<file path="src/rtl/hazard_ctrl_if.sv">
// Hazard-controller bundle: pipeline register indices and enables flowing in
// from the datapath, stall/flush/forward controls and status flowing back.
interface hazard_ctrl_if;
  logic [4:0] Rs1D;
  logic [4:0] Rs2D;
  logic [4:0] Rs1E;
  logic [4:0] Rs2E;
  logic [4:0] RdE;
  logic [4:0] RdM;
  logic [4:0] RdW;
  logic       ResultSrcE0;
  logic       RegWriteM;
  logic       RegWriteW;
  logic       PCSrcE;
  logic       MemReqM;
  logic       MemAckM;
  logic       StallF;
  logic       StallD;
  logic       StallE;
  logic       StallM;
  logic       FlushD;
  logic       FlushE;
  logic       FlushW;
  logic [1:0] ForwardAE;
  logic [1:0] ForwardBE;
  logic       MemErr;
  logic [1:0] CtrlState;

  // Datapath side: supplies hazard information, consumes the controls.
  modport master (
    output Rs1D, Rs2D, Rs1E, Rs2E, RdE, RdM, RdW,
    output ResultSrcE0, RegWriteM, RegWriteW, PCSrcE, MemReqM, MemAckM,
    input  StallF, StallD, StallE, StallM, FlushD, FlushE, FlushW,
    input  ForwardAE, ForwardBE, MemErr, CtrlState
  );

  // Controller side.
  modport slave (
    input  Rs1D, Rs2D, Rs1E, Rs2E, RdE, RdM, RdW,
    input  ResultSrcE0, RegWriteM, RegWriteW, PCSrcE, MemReqM, MemAckM,
    output StallF, StallD, StallE, StallM, FlushD, FlushE, FlushW,
    output ForwardAE, ForwardBE, MemErr, CtrlState
  );
endinterface

</file>
<file path="src/rtl/hazard_ctrl.sv">
// Hazard and sequencing controller for the 5-stage RV32I pipeline.
// Holds the pipeline flushed for BOOT_CYCLES after reset, freezes it while a
// data-memory access in M waits for its acknowledge, forces release with a
// sticky MemErr when that wait hits MEM_TIMEOUT, and resolves load-use,
// branch and Execute operand-forwarding hazards combinationally.
module hazard_ctrl #(
  parameter int BOOT_CYCLES = 3,
  parameter int MEM_TIMEOUT = 16
) (
  input  logic         clk,
  input  logic         reset_n,
  hazard_ctrl_if.slave hz
);

  // Counter widths carry one spare bit so the increment constants stay legal
  // even for the smallest parameter values.
  localparam int BW = $clog2(BOOT_CYCLES + 1) + 1;
  localparam int WW = $clog2(MEM_TIMEOUT) + 1;
  localparam logic [BW-1:0] BOOT_LAST = BW'(BOOT_CYCLES - 1);
  localparam logic [BW-1:0] BOOT_INC  = {{(BW-1){1'b0}}, 1'b1};
  localparam logic [WW-1:0] WAIT_LAST = WW'(MEM_TIMEOUT - 1);
  localparam logic [WW-1:0] WAIT_INC  = {{(WW-1){1'b0}}, 1'b1};

  typedef enum logic [1:0] {
    BOOT    = 2'b00,
    RUN     = 2'b01,
    MEMWAIT = 2'b10
  } state_t;

  state_t        state_r;
  logic [BW-1:0] boot_cnt_r;
  logic [WW-1:0] wait_cnt_r;
  logic          mem_err_r;

  logic timeout_s;
  logic memwait_stall_s;
  logic lw_stall_s;

  // Forward select for one Execute source: M result beats W result.
  function automatic logic [1:0] fwd_sel(
    input logic [4:0] rs,
    input logic       we_m,
    input logic [4:0] rd_m,
    input logic       we_w,
    input logic [4:0] rd_w
  );
    logic [1:0] sel;
    if (we_m && (rd_m != 5'd0) && (rd_m == rs)) begin
      sel = 2'b10;
    end else if (we_w && (rd_w != 5'd0) && (rd_w == rs)) begin
      sel = 2'b01;
    end else begin
      sel = 2'b00;
    end
    return sel;
  endfunction

  // Hazard conditions derived from the current state and inputs.
  always_comb begin
    timeout_s       = (state_r == MEMWAIT) && (wait_cnt_r == WAIT_LAST);
    memwait_stall_s = hz.MemReqM && !hz.MemAckM && !timeout_s;
    lw_stall_s      = hz.ResultSrcE0 && (hz.RdE != 5'd0) &&
                      ((hz.RdE == hz.Rs1D) || (hz.RdE == hz.Rs2D));
  end

  // Sequencing FSM: boot hold, memory-wait tracking and sticky timeout error.
  always_ff @(posedge clk or negedge reset_n) begin
    if (!reset_n) begin
      state_r    <= BOOT;
      boot_cnt_r <= {BW{1'b0}};
      wait_cnt_r <= {WW{1'b0}};
      mem_err_r  <= 1'b0;
    end else begin
      case (state_r)
        BOOT: begin
          if (boot_cnt_r == BOOT_LAST) begin
            state_r    <= RUN;
            boot_cnt_r <= {BW{1'b0}};
          end else begin
            boot_cnt_r <= boot_cnt_r + BOOT_INC;
          end
        end
        RUN: begin
          if (memwait_stall_s) begin
            state_r    <= MEMWAIT;
            wait_cnt_r <= WAIT_INC;
          end else begin
            state_r    <= RUN;
          end
        end
        MEMWAIT: begin
          if (hz.MemAckM || timeout_s) begin
            state_r    <= RUN;
            wait_cnt_r <= {WW{1'b0}};
            if (timeout_s) begin
              mem_err_r <= 1'b1;
            end else begin
              mem_err_r <= mem_err_r;
            end
          end else begin
            wait_cnt_r <= wait_cnt_r + WAIT_INC;
          end
        end
        default: begin
          state_r    <= BOOT;
          boot_cnt_r <= {BW{1'b0}};
          wait_cnt_r <= {WW{1'b0}};
        end
      endcase
    end
  end

  // Stall/flush controls: boot hold, memory freeze, else load-use and branch.
  always_comb begin
    hz.StallF = 1'b0;
    hz.StallD = 1'b0;
    hz.StallE = 1'b0;
    hz.StallM = 1'b0;
    hz.FlushD = 1'b0;
    hz.FlushE = 1'b0;
    hz.FlushW = 1'b0;
    case (state_r)
      RUN, MEMWAIT: begin
        if (memwait_stall_s) begin
          // Whole pipe frozen; E holds, so PCSrcE stays valid for later.
          hz.StallF = 1'b1;
          hz.StallD = 1'b1;
          hz.StallE = 1'b1;
          hz.StallM = 1'b1;
          hz.FlushW = 1'b1;
        end else begin
          // StallD and FlushD may both be 1; the register lets clear win.
          hz.StallF = lw_stall_s;
          hz.StallD = lw_stall_s;
          hz.FlushD = hz.PCSrcE;
          hz.FlushE = lw_stall_s || hz.PCSrcE;
        end
      end
      default: begin
        hz.StallF = 1'b1;
        hz.FlushD = 1'b1;
        hz.FlushE = 1'b1;
        hz.FlushW = 1'b1;
      end
    endcase
  end

  // Execute operand forwarding, live in every state including reset.
  always_comb begin
    hz.ForwardAE = fwd_sel(hz.Rs1E, hz.RegWriteM, hz.RdM, hz.RegWriteW, hz.RdW);
    hz.ForwardBE = fwd_sel(hz.Rs2E, hz.RegWriteM, hz.RdM, hz.RegWriteW, hz.RdW);
  end

  // Registered status outputs.
  always_comb begin
    hz.MemErr    = mem_err_r;
    hz.CtrlState = state_r;
  end

endmodule

</file>
<file path="src/flat_wrapper.sv">
// flat-port wrapper written by rule: the top's interface ports become plain ports
module hazard_ctrl_flat 
#(
  parameter int BOOT_CYCLES = 3,
  parameter int MEM_TIMEOUT = 16
)
  (clk, reset_n, hz_Rs1D, hz_Rs2D, hz_Rs1E, hz_Rs2E, hz_RdE, hz_RdM, hz_RdW, hz_ResultSrcE0, hz_RegWriteM, hz_RegWriteW, hz_PCSrcE, hz_MemReqM, hz_MemAckM, hz_StallF, hz_StallD, hz_StallE, hz_StallM, hz_FlushD, hz_FlushE, hz_FlushW, hz_ForwardAE, hz_ForwardBE, hz_MemErr, hz_CtrlState);
  hazard_ctrl_if hz_i ();
  input  logic clk;
  input  logic reset_n;
  input wire logic [$bits(hz_i.Rs1D)-1:0] hz_Rs1D;
  input wire logic [$bits(hz_i.Rs2D)-1:0] hz_Rs2D;
  input wire logic [$bits(hz_i.Rs1E)-1:0] hz_Rs1E;
  input wire logic [$bits(hz_i.Rs2E)-1:0] hz_Rs2E;
  input wire logic [$bits(hz_i.RdE)-1:0] hz_RdE;
  input wire logic [$bits(hz_i.RdM)-1:0] hz_RdM;
  input wire logic [$bits(hz_i.RdW)-1:0] hz_RdW;
  input wire logic [$bits(hz_i.ResultSrcE0)-1:0] hz_ResultSrcE0;
  input wire logic [$bits(hz_i.RegWriteM)-1:0] hz_RegWriteM;
  input wire logic [$bits(hz_i.RegWriteW)-1:0] hz_RegWriteW;
  input wire logic [$bits(hz_i.PCSrcE)-1:0] hz_PCSrcE;
  input wire logic [$bits(hz_i.MemReqM)-1:0] hz_MemReqM;
  input wire logic [$bits(hz_i.MemAckM)-1:0] hz_MemAckM;
  output wire logic [$bits(hz_i.StallF)-1:0] hz_StallF;
  output wire logic [$bits(hz_i.StallD)-1:0] hz_StallD;
  output wire logic [$bits(hz_i.StallE)-1:0] hz_StallE;
  output wire logic [$bits(hz_i.StallM)-1:0] hz_StallM;
  output wire logic [$bits(hz_i.FlushD)-1:0] hz_FlushD;
  output wire logic [$bits(hz_i.FlushE)-1:0] hz_FlushE;
  output wire logic [$bits(hz_i.FlushW)-1:0] hz_FlushW;
  output wire logic [$bits(hz_i.ForwardAE)-1:0] hz_ForwardAE;
  output wire logic [$bits(hz_i.ForwardBE)-1:0] hz_ForwardBE;
  output wire logic [$bits(hz_i.MemErr)-1:0] hz_MemErr;
  output wire logic [$bits(hz_i.CtrlState)-1:0] hz_CtrlState;
  assign hz_i.Rs1D = hz_Rs1D;
  assign hz_i.Rs2D = hz_Rs2D;
  assign hz_i.Rs1E = hz_Rs1E;
  assign hz_i.Rs2E = hz_Rs2E;
  assign hz_i.RdE = hz_RdE;
  assign hz_i.RdM = hz_RdM;
  assign hz_i.RdW = hz_RdW;
  assign hz_i.ResultSrcE0 = hz_ResultSrcE0;
  assign hz_i.RegWriteM = hz_RegWriteM;
  assign hz_i.RegWriteW = hz_RegWriteW;
  assign hz_i.PCSrcE = hz_PCSrcE;
  assign hz_i.MemReqM = hz_MemReqM;
  assign hz_i.MemAckM = hz_MemAckM;
  assign hz_StallF = hz_i.StallF;
  assign hz_StallD = hz_i.StallD;
  assign hz_StallE = hz_i.StallE;
  assign hz_StallM = hz_i.StallM;
  assign hz_FlushD = hz_i.FlushD;
  assign hz_FlushE = hz_i.FlushE;
  assign hz_FlushW = hz_i.FlushW;
  assign hz_ForwardAE = hz_i.ForwardAE;
  assign hz_ForwardBE = hz_i.ForwardBE;
  assign hz_MemErr = hz_i.MemErr;
  assign hz_CtrlState = hz_i.CtrlState;
  hazard_ctrl #(.BOOT_CYCLES(BOOT_CYCLES), .MEM_TIMEOUT(MEM_TIMEOUT)) u_core (.clk(clk), .reset_n(reset_n), .hz(hz_i));
endmodule
</file>
<file path="config.mk">
export PLATFORM = ihp-sg13g2
export DESIGN_NAME = hazard_ctrl_flat
export DESIGN_NICKNAME = d
export VERILOG_FILES = /design/src/rtl/hazard_ctrl_if.sv /design/src/rtl/hazard_ctrl.sv /design/src/flat_wrapper.sv
export SDC_FILE = /design/constraint.sdc
export NUM_CORES = 1
export LEC_CHECK = 0
export ABC_AREA = 1
export BUFFER_PORTS_ARGS = -buffer_cell sg13g2_buf_2
export CORE_MARGIN = 25
export CORE_UTILIZATION = 43
export CTS_CLUSTER_SIZE = 8
export DETAILED_ROUTE_END_ITERATION = 7
export MAX_ROUTING_LAYER = Metal4
export PLACE_DENSITY = 0.83
export SYNTH_ARGS = -nofsm -noshare
export SYNTH_HDL_FRONTEND = slang
export SYNTH_SLANG_ARGS = --single-unit
export TNS_END_PERCENT = 50
</file>
<file path="constraint.sdc">
create_clock -name clk -period 0.8 [get_ports clk]
set_input_delay 0.2 -clock clk [delete_from_list [all_inputs] [get_ports clk]]
set_output_delay 0.2 -clock clk [all_outputs]
set_load 0.05 [all_outputs]
</file>
==> reports/results.ini, run 1 <==
[floorplanning]
rows=16
io-pin-count=57
initial_core_util=0.460
dieHeight_um=114
die_area_um2=13000
core_area_um2=3830
taps=0
fp.dieW_um=114

[synthesis]
ys_seq_area_frac=0.306
synth_cells=135
yosysMostFrequentCell=xnor2_1
syn_area_per_cell_um2=13.1
synth_top_area_share=0.306
synth_common_cells=19 x xnor2_1, 18 x nor2_1, 16 x nand2_1, 13 x xor2_1, 11 x dfrbpq_1
synth_top_flop_cell=dfrbpq_1
synth-seq-cells=11
synth.distinct_cells=20
synth_area_um2=1760
synth_nets=178
synth_area_leaders=dfrbpq_1 31%, xnor2_1 16%, xor2_1 11%
yosysWarnings=1
synth_area_leader_cell=dfrbpq_1

[grt]
grt_start_max_net_pins=8
grt-ovfl-total=0
grt_usage=0.0881
antenna_found_initial=0
first_global_vias=1240
grt_pass1_wl_mm=8.81

[sta]
rsz0062_at_grt=yes
max_freq_mhz=819
slew_headroom=0.916
drv_fanout=0
hold_violations=0
skew_ns=0.00462
drv_slew=0
setup_violations=18
fin_crit_sh=1.53
setup_slack_ns=-0.421
post-route-min-period_ns=1.22
tns_ns=-5.37
worst_slew_pin_slew_ns=0.211

[critical_path]
rr_endpoint=u_core.wait_cnt_r[0]
crit_path_frequent_cell=nand2_2
max_stage_delay_ns=0.21
r2r_slack_ns=-0.25
crit_slowest_cell=dfrbpq_2
path_cells=nand2_2 -> nor3_2 -> nand2_2 -> nand2_2 -> nor2_2 -> buf_1 -> a21oi_2 -> buf_8
cp-end-kind=output pin
r2r_cells=10
cp.arrival_ns=1.02
regToRegStartpoint=u_core.wait_cnt_r[0]
cp_max_fo=4
crit_required_ns=0.60
startpoint=u_core.wait_cnt_r[0]
endpoint=hz_FlushE
start_kind=register
crit_type=register to output pin

[clocking]
htree_levels=1
clock_path_buffers=2
clk_pin_slew_worst_paths_ns=0.07
cts_root_buffer=buf_2
hold_buffers=0
clk_latency_ns=0.16
cts_inserted_buffers=3
numClockSinks=11
cts_tree=built

[run]
cap_viol_max_count=0

[pwr]
pwr_density_cell_nw_per_um2=866
p_leak_nw=74.9
vdd_ir_drop_max_mv=12.5

[finish]
antenna_cells=0
finish.utilization=0.875
layout.nets=285
synthToLayoutAreaGrowth_pct=90.0
stdcell_count=241
drive_gt1_frac=0.415
final_area_um2=3350

[place]
portBuffers=56
dpl_cell_area_um2=2560
place_congestion=0.724
preCtsSetupSlack_ns=-0.344
dp_cells=225
place_hpwl_mm=4.46

[detailed_routing]
via_per_inst=5.53
antenna_left=0
dr.pass1.iters=4
totalWireLength_mm=6.66
drt_iter0_drc=112
wire_per_inst_um=27.6
drcViolationCount=0
via_count=1332

[hold_path]
hold_path.class=primary input to async pin

[outcome]
status=finished, violations left
violations=negative setup slack

-- routing by layer --
metal   share of wire  routed length [um]  vias up  GRT usage
Metal5              0                   0        -          -
Metal4          0.071                 474        0    0.00261
Metal3           0.36                2420       81     0.0830
Metal2           0.57                3770      597      0.180
Metal1              -                   -      654          -
-- kinds of logic (layout without fill, tap and decap cells) --
kind of cell	Yosys count	after routing	share of synthesized area
XOR/XNOR	32	32	0.263
flip-flops	11	11	0.306
buffers and inverters	13	119	0.0432
AND/OR/NAND/NOR	63	63	0.305
AO/OA/AOI/OAI	16	16	0.0833
-- sequential cells by signal (all words and copies together) (netlist names) --
register             flops
u_core.hz.CtrlState      2
u_core.hz.MemErr         1
u_core.wait_cnt_r        5
u_core.boot_cnt_r        3
-- worst max-delay path, delay by kind of cell (launching register included) --
kind | cells | cell delay [ns]
compound gates | 1 | 0.07
buf+inv | 2 | 0.18
flops | 1 | 0.21
simple gates | 5 | 0.39
-- power by group --
| group | internal (mW) | switching (mW) |
|---|---|---|
| Sequential | 0.964 | 0.0762 |
| Combinational | 0.799 | 0.867 |
| Clock | 0.0789 | 0.118 |
-- worst min-delay path by stage --
stage	cells after the start	slack (ns)	to	startpoint
3_5_place_dp	1	0.28	u_core.boot_cnt_r[2]	u_core.boot_cnt_r[2]
3_3_place_gp	1	0.27	u_core.boot_cnt_r[2]	u_core.boot_cnt_r[2]
6_report	1	0.28	u_core.wait_cnt_r[2]	reset_n
5_1_grt	1	0.26	u_core.wait_cnt_r[2]	reset_n
2_1_floorplan	1	0.26	u_core.boot_cnt_r[2]	u_core.boot_cnt_r[2]
4_1_cts	1	0.27	u_core.wait_cnt_r[2]	reset_n
-- layout by cell type (no fill, tap or decap), drive strengths merged --
cell and count:
buf 106, nand2 21, nor2 20, xnor2 19, xor2 13, inv 13, dfrbpq 11, a21oi 8
o21ai 7, nor3 6, nand3 4, nor2b 4, nand2b 4, nor4 2, nand4 2, a22oi 1
-- layout make-up --
type	instances	area, um^2
flip-flops and latches	11	546
repair buffers	103	1460
clock buffers	3	27.2
inverters	12	70.8
clock inverters	1	5.44
multi-input cells	111	1250
fillers	115	481
-- through the flow --
step	total power, mW	hold slack, ns
2_1_floorplan	1.79	0.257
3_3_place_gp	2.20	0.269
3_5_place_dp	2.25	0.278
4_1_cts	2.64	0.274
5_1_grt	3.05	0.265
6_report	2.90	0.278
-- timing repair --
item | CTS | global route
setup buffers | 1 | 12
endpoints found under the setup margin | 22 | 23
pin swaps | 7 | 20
gates resized for setup | 38 | 33
(Power assumes the default switching activity.)
==> run 2: changes to the inputs <==
--- a/config.mk
+++ b/config.mk
@@ -12,7 +12,7 @@
 export CTS_CLUSTER_SIZE = 8
 export DETAILED_ROUTE_END_ITERATION = 7
 export MAX_ROUTING_LAYER = Metal4
-export PLACE_DENSITY = 0.83
+export PLACE_DENSITY = 0.77
 export SYNTH_ARGS = -nofsm -noshare
 export SYNTH_HDL_FRONTEND = slang
 export SYNTH_SLANG_ARGS = --single-unit
==> run 2 against run 1 <==
Effect of this change: the run still ends with negative setup slack unresolved; count of clock-buffer cells in the layout unchanged; clock skew shrank 0.0030 ns; critical path depth rose by 1; flip-flop and latch count unchanged; non-clock buffer count down 3; largest cell class unchanged; via count is 7.3% lower; fmax up 2.6%; wire length fell by 8.8%.
==> reports/results.ini, run 2 (synthesis results as in run 1) <==
[sta]
post-route-min-period_ns=1.19
setup_slack_ns=-0.390
hold_violations=0
rsz0062_at_grt=yes
setup_violations=24
skew_ns=0.00164
slew_headroom=0.912
drv_slew=0
fin_crit_sh=1.49
tns_ns=-4.81
worst_slew_pin_slew_ns=0.220
timing.hold.ws_ns=0.253
drv_fanout=0
max_freq_mhz=840

[critical_path]
r2r_cells=9
startpoint=hz_RdE[3]
start_kind=primary input
cp-end-kind=output pin
crit_required_ns=0.60
crit_type=primary input to output pin
endpoint=hz_StallD
regToRegStartpoint=u_core.wait_cnt_r[2]
r2r_slack_ns=-0.17
rr_endpoint=u_core.hz.CtrlState[0]
cp.arrival_ns=0.99
cp_max_fo=3

[grt]
grt_util_metal4=0.00784
antenna_found_initial=0
grt_busiest_layer=Metal2
grt_pass1_wl_mm=8.86
grt-ovfl-total=0
use_metal3=0.0904
first_global_vias=1251
grt_usage=0.0890
grt_start_max_net_pins=8
use_metal2=0.168

[finish]
stdcell_count=238
drive_gt1_frac=0.429
synthToLayoutAreaGrowth_pct=84.0
finish.utilization=0.847
final_cell_mix=40 x buf_2, 32 x buf_1, 24 x buf_8, 19 x xnor2_1
layout.nets=282
final_area_um2=3240
largest_register_ff_count=5
regMostFlops=u_core.wait_cnt_r
antenna_cells=0
final_common_cell=buf_2

[run]
cap_viol_max_count=0

[place]
dp_cells=224
place_hpwl_mm=4.45
place_congestion=0.736
dpl_cell_area_um2=2560
portBuffers=56

[clocking]
numClockSinks=11
cts_tree=built
clk_pin_slew_worst_paths_ns=0.07
htree_levels=1
cts_root_buffer=buf_2
clk_latency_ns=0.16
hold_buffers=0
cts_inserted_buffers=3
clock_path_buffers=2

[pwr]
vdd_ir_drop_max_mv=6.11
p_leak_nw=76.7
pwr_density_cell_nw_per_um2=869

[hold_path]
hold_path.class=primary input to async pin

[detailed_routing]
drcViolationCount=0
totalWireLength_mm=6.07
dr.pass1.iters=4
via_count=1235
antenna_left=0
drt_iter0_drc=91
wire_per_inst_um=25.5
via_per_inst=5.19

[floorplanning]
taps=0
fp.dieW_um=114
die_area_um2=13000
dieHeight_um=114
initial_core_util=0.460
rows=16
core_area_um2=3830
io-pin-count=57

[outcome]
violations=negative setup slack
status=finished, violations left

-- run 2: cell types whose count changed in the layout (fill, tap and decap cells not counted), sizes merged --
cell and delta:
buf -3
-- run 2: critical path: stages --
cell,delay (ns)
buf_2,0.07
xnor2_1,0.10
nand2_1,0.08
nor2_1,0.07
nand2_1,0.05
nand2_1,0.05
nand2_2,0.08
a21oi_1,0.12
buf_4,0.16
-- run 2: power by group --
| group | switching (mW) | total (mW) | internal, mW |
|---|---|---|---|
| registers | 0.0705 | 1.03 | 0.961 |
| logic | 0.823 | 1.59 | 0.770 |
| clock network | 0.117 | 0.196 | 0.0788 |
| total | 1.01 | 2.82 | 1.81 |
-- run 2: layout make-up --
cell class                 instances  area [um^2]
clock buffer                       3         27.2
clock inverter                     1         5.44
inverter                          12         70.8
timing repair buffer             100         1360
multi-input combinational        111         1240
sequential                        11          544
fill                             137          588
-- run 2: how the worst min path moves through the flow --
stage / from / end / depth (start not counted)
floorplan: u_core.boot_cnt_r[2] / u_core.boot_cnt_r[2] / 1
global placement: u_core.boot_cnt_r[2] / u_core.boot_cnt_r[2] / 1
detailed placement: u_core.wait_cnt_r[4] / u_core.wait_cnt_r[4] / 1
CTS: reset_n / u_core.wait_cnt_r[2] / 1
global route: reset_n / u_core.boot_cnt_r[0] / 1
finish: reset_n / u_core.wait_cnt_r[2] / 1
-- run 2: metrics by stage --
stage | setup slack, ns | power (mW)
3_3_place_gp | -0.298 | 2.21
5_1_grt | -0.473 | 2.98
3_5_place_dp | -0.350 | 2.24
4_1_cts | -0.363 | 2.72
2_1_floorplan | -0.609 | 1.79
6_report | -0.390 | 2.82
-- run 2: routing by layer --
metal   wire length, um  up-vias
Metal1                -      648
Metal2             3520      553
Metal3             2350       34
Metal4              204        0
Metal5                0        -
-- run 2: repair_timing --
item | CTS | global route
setup endpoints to repair | 23 | 24
gates resized for setup | 49 | 16
setup buffers | 2 | 8
pin swaps | 17 | 13
==> run 3: changes to the inputs <==
--- a/config.mk
+++ b/config.mk
@@ -8,11 +8,11 @@
 export ABC_AREA = 1
 export BUFFER_PORTS_ARGS = -buffer_cell sg13g2_buf_2
 export CORE_MARGIN = 25
-export CORE_UTILIZATION = 43
+export CORE_UTILIZATION = 40
 export CTS_CLUSTER_SIZE = 8
 export DETAILED_ROUTE_END_ITERATION = 7
 export MAX_ROUTING_LAYER = Metal4
-export PLACE_DENSITY = 0.77
+export PLACE_DENSITY = 0.73
 export SYNTH_ARGS = -nofsm -noshare
 export SYNTH_HDL_FRONTEND = slang
 export SYNTH_SLANG_ARGS = --single-unit
==> run 3 against run 2 <==
Effect of this change: the flow still finishes with violations (negative setup slack); flip-flop and latch count is the same; via count rose by 0.73%; utilization shrank 9.1 points; global-route usage down 0.73 points; non-clock buffer count shrank 1; first-iteration DRC count rose by 2.2%; design area is 1.6% lower; count of clock-buffer cells in the layout did not move; setup slack improved by 0.012 ns.
==> reports/results.ini, run 3 (synthesis results as in run 1) <==
[place]
preCtsSetupSlack_ns=-0.358
dpl_cell_area_um2=2560
place_hpwl_mm=4.76
place_congestion=0.696
portBuffers=56
dp_cells=225

[finish]
num-fill-cells=185
regMostFlops=u_core.wait_cnt_r
synthToLayoutAreaGrowth_pct=81.0
antenna_cells=0
final_common_cell=buf_1
final_cell_mix=37 x buf_1, 36 x buf_2, 24 x buf_8, 19 x xnor2_1
layout.nets=281
drive_gt1_frac=0.422
largest_register_ff_count=5
stdcell_count=237
finish.utilization=0.755
final_area_um2=3190

[pwr]
power_switching_mw=1.03
total_power_mw=2.85
p_leak_nw=98.9
p_comb_frac=0.571
seqPwrFrac=0.362
p_int_mw=1.82
vdd_ir_drop_max_mv=11.6
switching_share=0.361
clock_power_share=0.067
pwr_density_cell_nw_per_um2=892

[floorplanning]
io-pin-count=57
rows=17
taps=0
fp.dieW_um=116
core_area_um2=4230
initial_core_util=0.417
dieHeight_um=116
die_area_um2=13500

[clocking]
clk_latency_ns=0.16
numClockSinks=11
htree_levels=1
cts_tree=built
cts_inserted_buffers=3
clock_path_buffers=2
cts_root_buffer=buf_2
clk_pin_slew_worst_paths_ns=0.07

[sta]
rsz0062_at_grt=yes
drv_fanout=0
setup_violations=21
max_freq_mhz=849
fin_crit_sh=1.47
tns_ns=-4.22
slew_headroom=0.927
hold_violations=0
timing.hold.ws_ns=0.289
drv_slew=0
post-route-min-period_ns=1.18
skew_ns=0.00590
worst_slew_pin_slew_ns=0.182
setup_slack_ns=-0.378

[detailed_routing]
drt_iter0_drc=93
totalWireLength_mm=6.25
wire_per_inst_um=26.4
top_layer_used=Metal4
via_count=1244
drcViolationCount=0
dr.pass1.iters=4
wl_metal3_mm=2.48
wl_metal4_um=255
antenna_left=0
via_per_inst=5.25
drt-metal2-wl_mm=3.51

[outcome]
violations=negative setup slack
status=finished, violations left

[critical_path]
start_kind=register
cp.arrival_ns=0.98
path_cells=nand2_2 -> nor3_2 -> nand2_2 -> nand2_2 -> nand2b_1 -> nand2b_1 -> buf_8
crit_required_ns=0.60
r2r_slack_ns=-0.16
startpoint=u_core.wait_cnt_r[1]
crit_family=simple AND/OR/NAND/NOR gates
max_stage_delay_ns=0.21
cp_max_fo=4
crit_path_frequent_cell=nand2_2
r2r_cells=9
cp.depth=7
crit_slowest_cell=dfrbpq_2
crit_type=register to output pin
cp-end-kind=output pin
regToRegStartpoint=u_core.wait_cnt_r[1]
cp_num_buf_inv=1

[grt]
antenna_found_initial=0
grt_usage=0.0817
grt-ovfl-total=0
first_global_vias=1303
grt_start_max_net_pins=9
grt_pass1_wl_mm=8.97

[hold_path]
hold_path.class=primary input to async pin

[run]
cap_viol_max_count=0

[run 3: cell count changes in the layout (fill, tap and decap cells not counted), sizes merged]
cell	change
buf	-1
[run 3: worst paths after layout]
| path | to |
|---|---|
| max | hz_StallF |
| min | u_core.boot_cnt_r[2] |
| max reg2reg | u_core.wait_cnt_r[0] |
| min reg2reg | u_core.boot_cnt_r[2] |
| max in group asynchronous | u_core.wait_cnt_r[3] |
| min in group clk | u_core.boot_cnt_r[2] |
[run 3: layout make-up]
cell class | count | area [um^2] | share of cell area
inverters | 12 | 72.6 | 0.0227
clock inverters | 1 | 5.44 | 0.00171
repair buffers | 99 | 1300 | 0.407
clock buffers | 3 | 27.2 | 0.00853
flip-flops and latches | 11 | 546 | 0.171
multi-input cells | 111 | 1240 | 0.389
[run 3: what timing repair did]
action / in CTS / in global routing
hold buffers: 0 / 0
setup buffers: 6 / 3
pin swaps: 18 / 7
gates resized for setup: 50 / 15
setup endpoints to repair: 21 / 24
[run 3: power by group through the flow]
stage	registers, mW	clock network [mW]	logic (mW)
floorplan	1.10	0	0.685
global placement	1.03	0	1.17
detailed placement	1.04	0	1.20
CTS	1.03	0.195	1.51
global route	1.04	0.217	1.75
finish	1.03	0.190	1.63
[run 3: routing by layer]
layer / vias up / global-route usage
Metal1: 645 / -
Metal2: 568 / 0.155
Metal3: 31 / 0.0881
Metal4: 0 / 0
Metal5: - / -
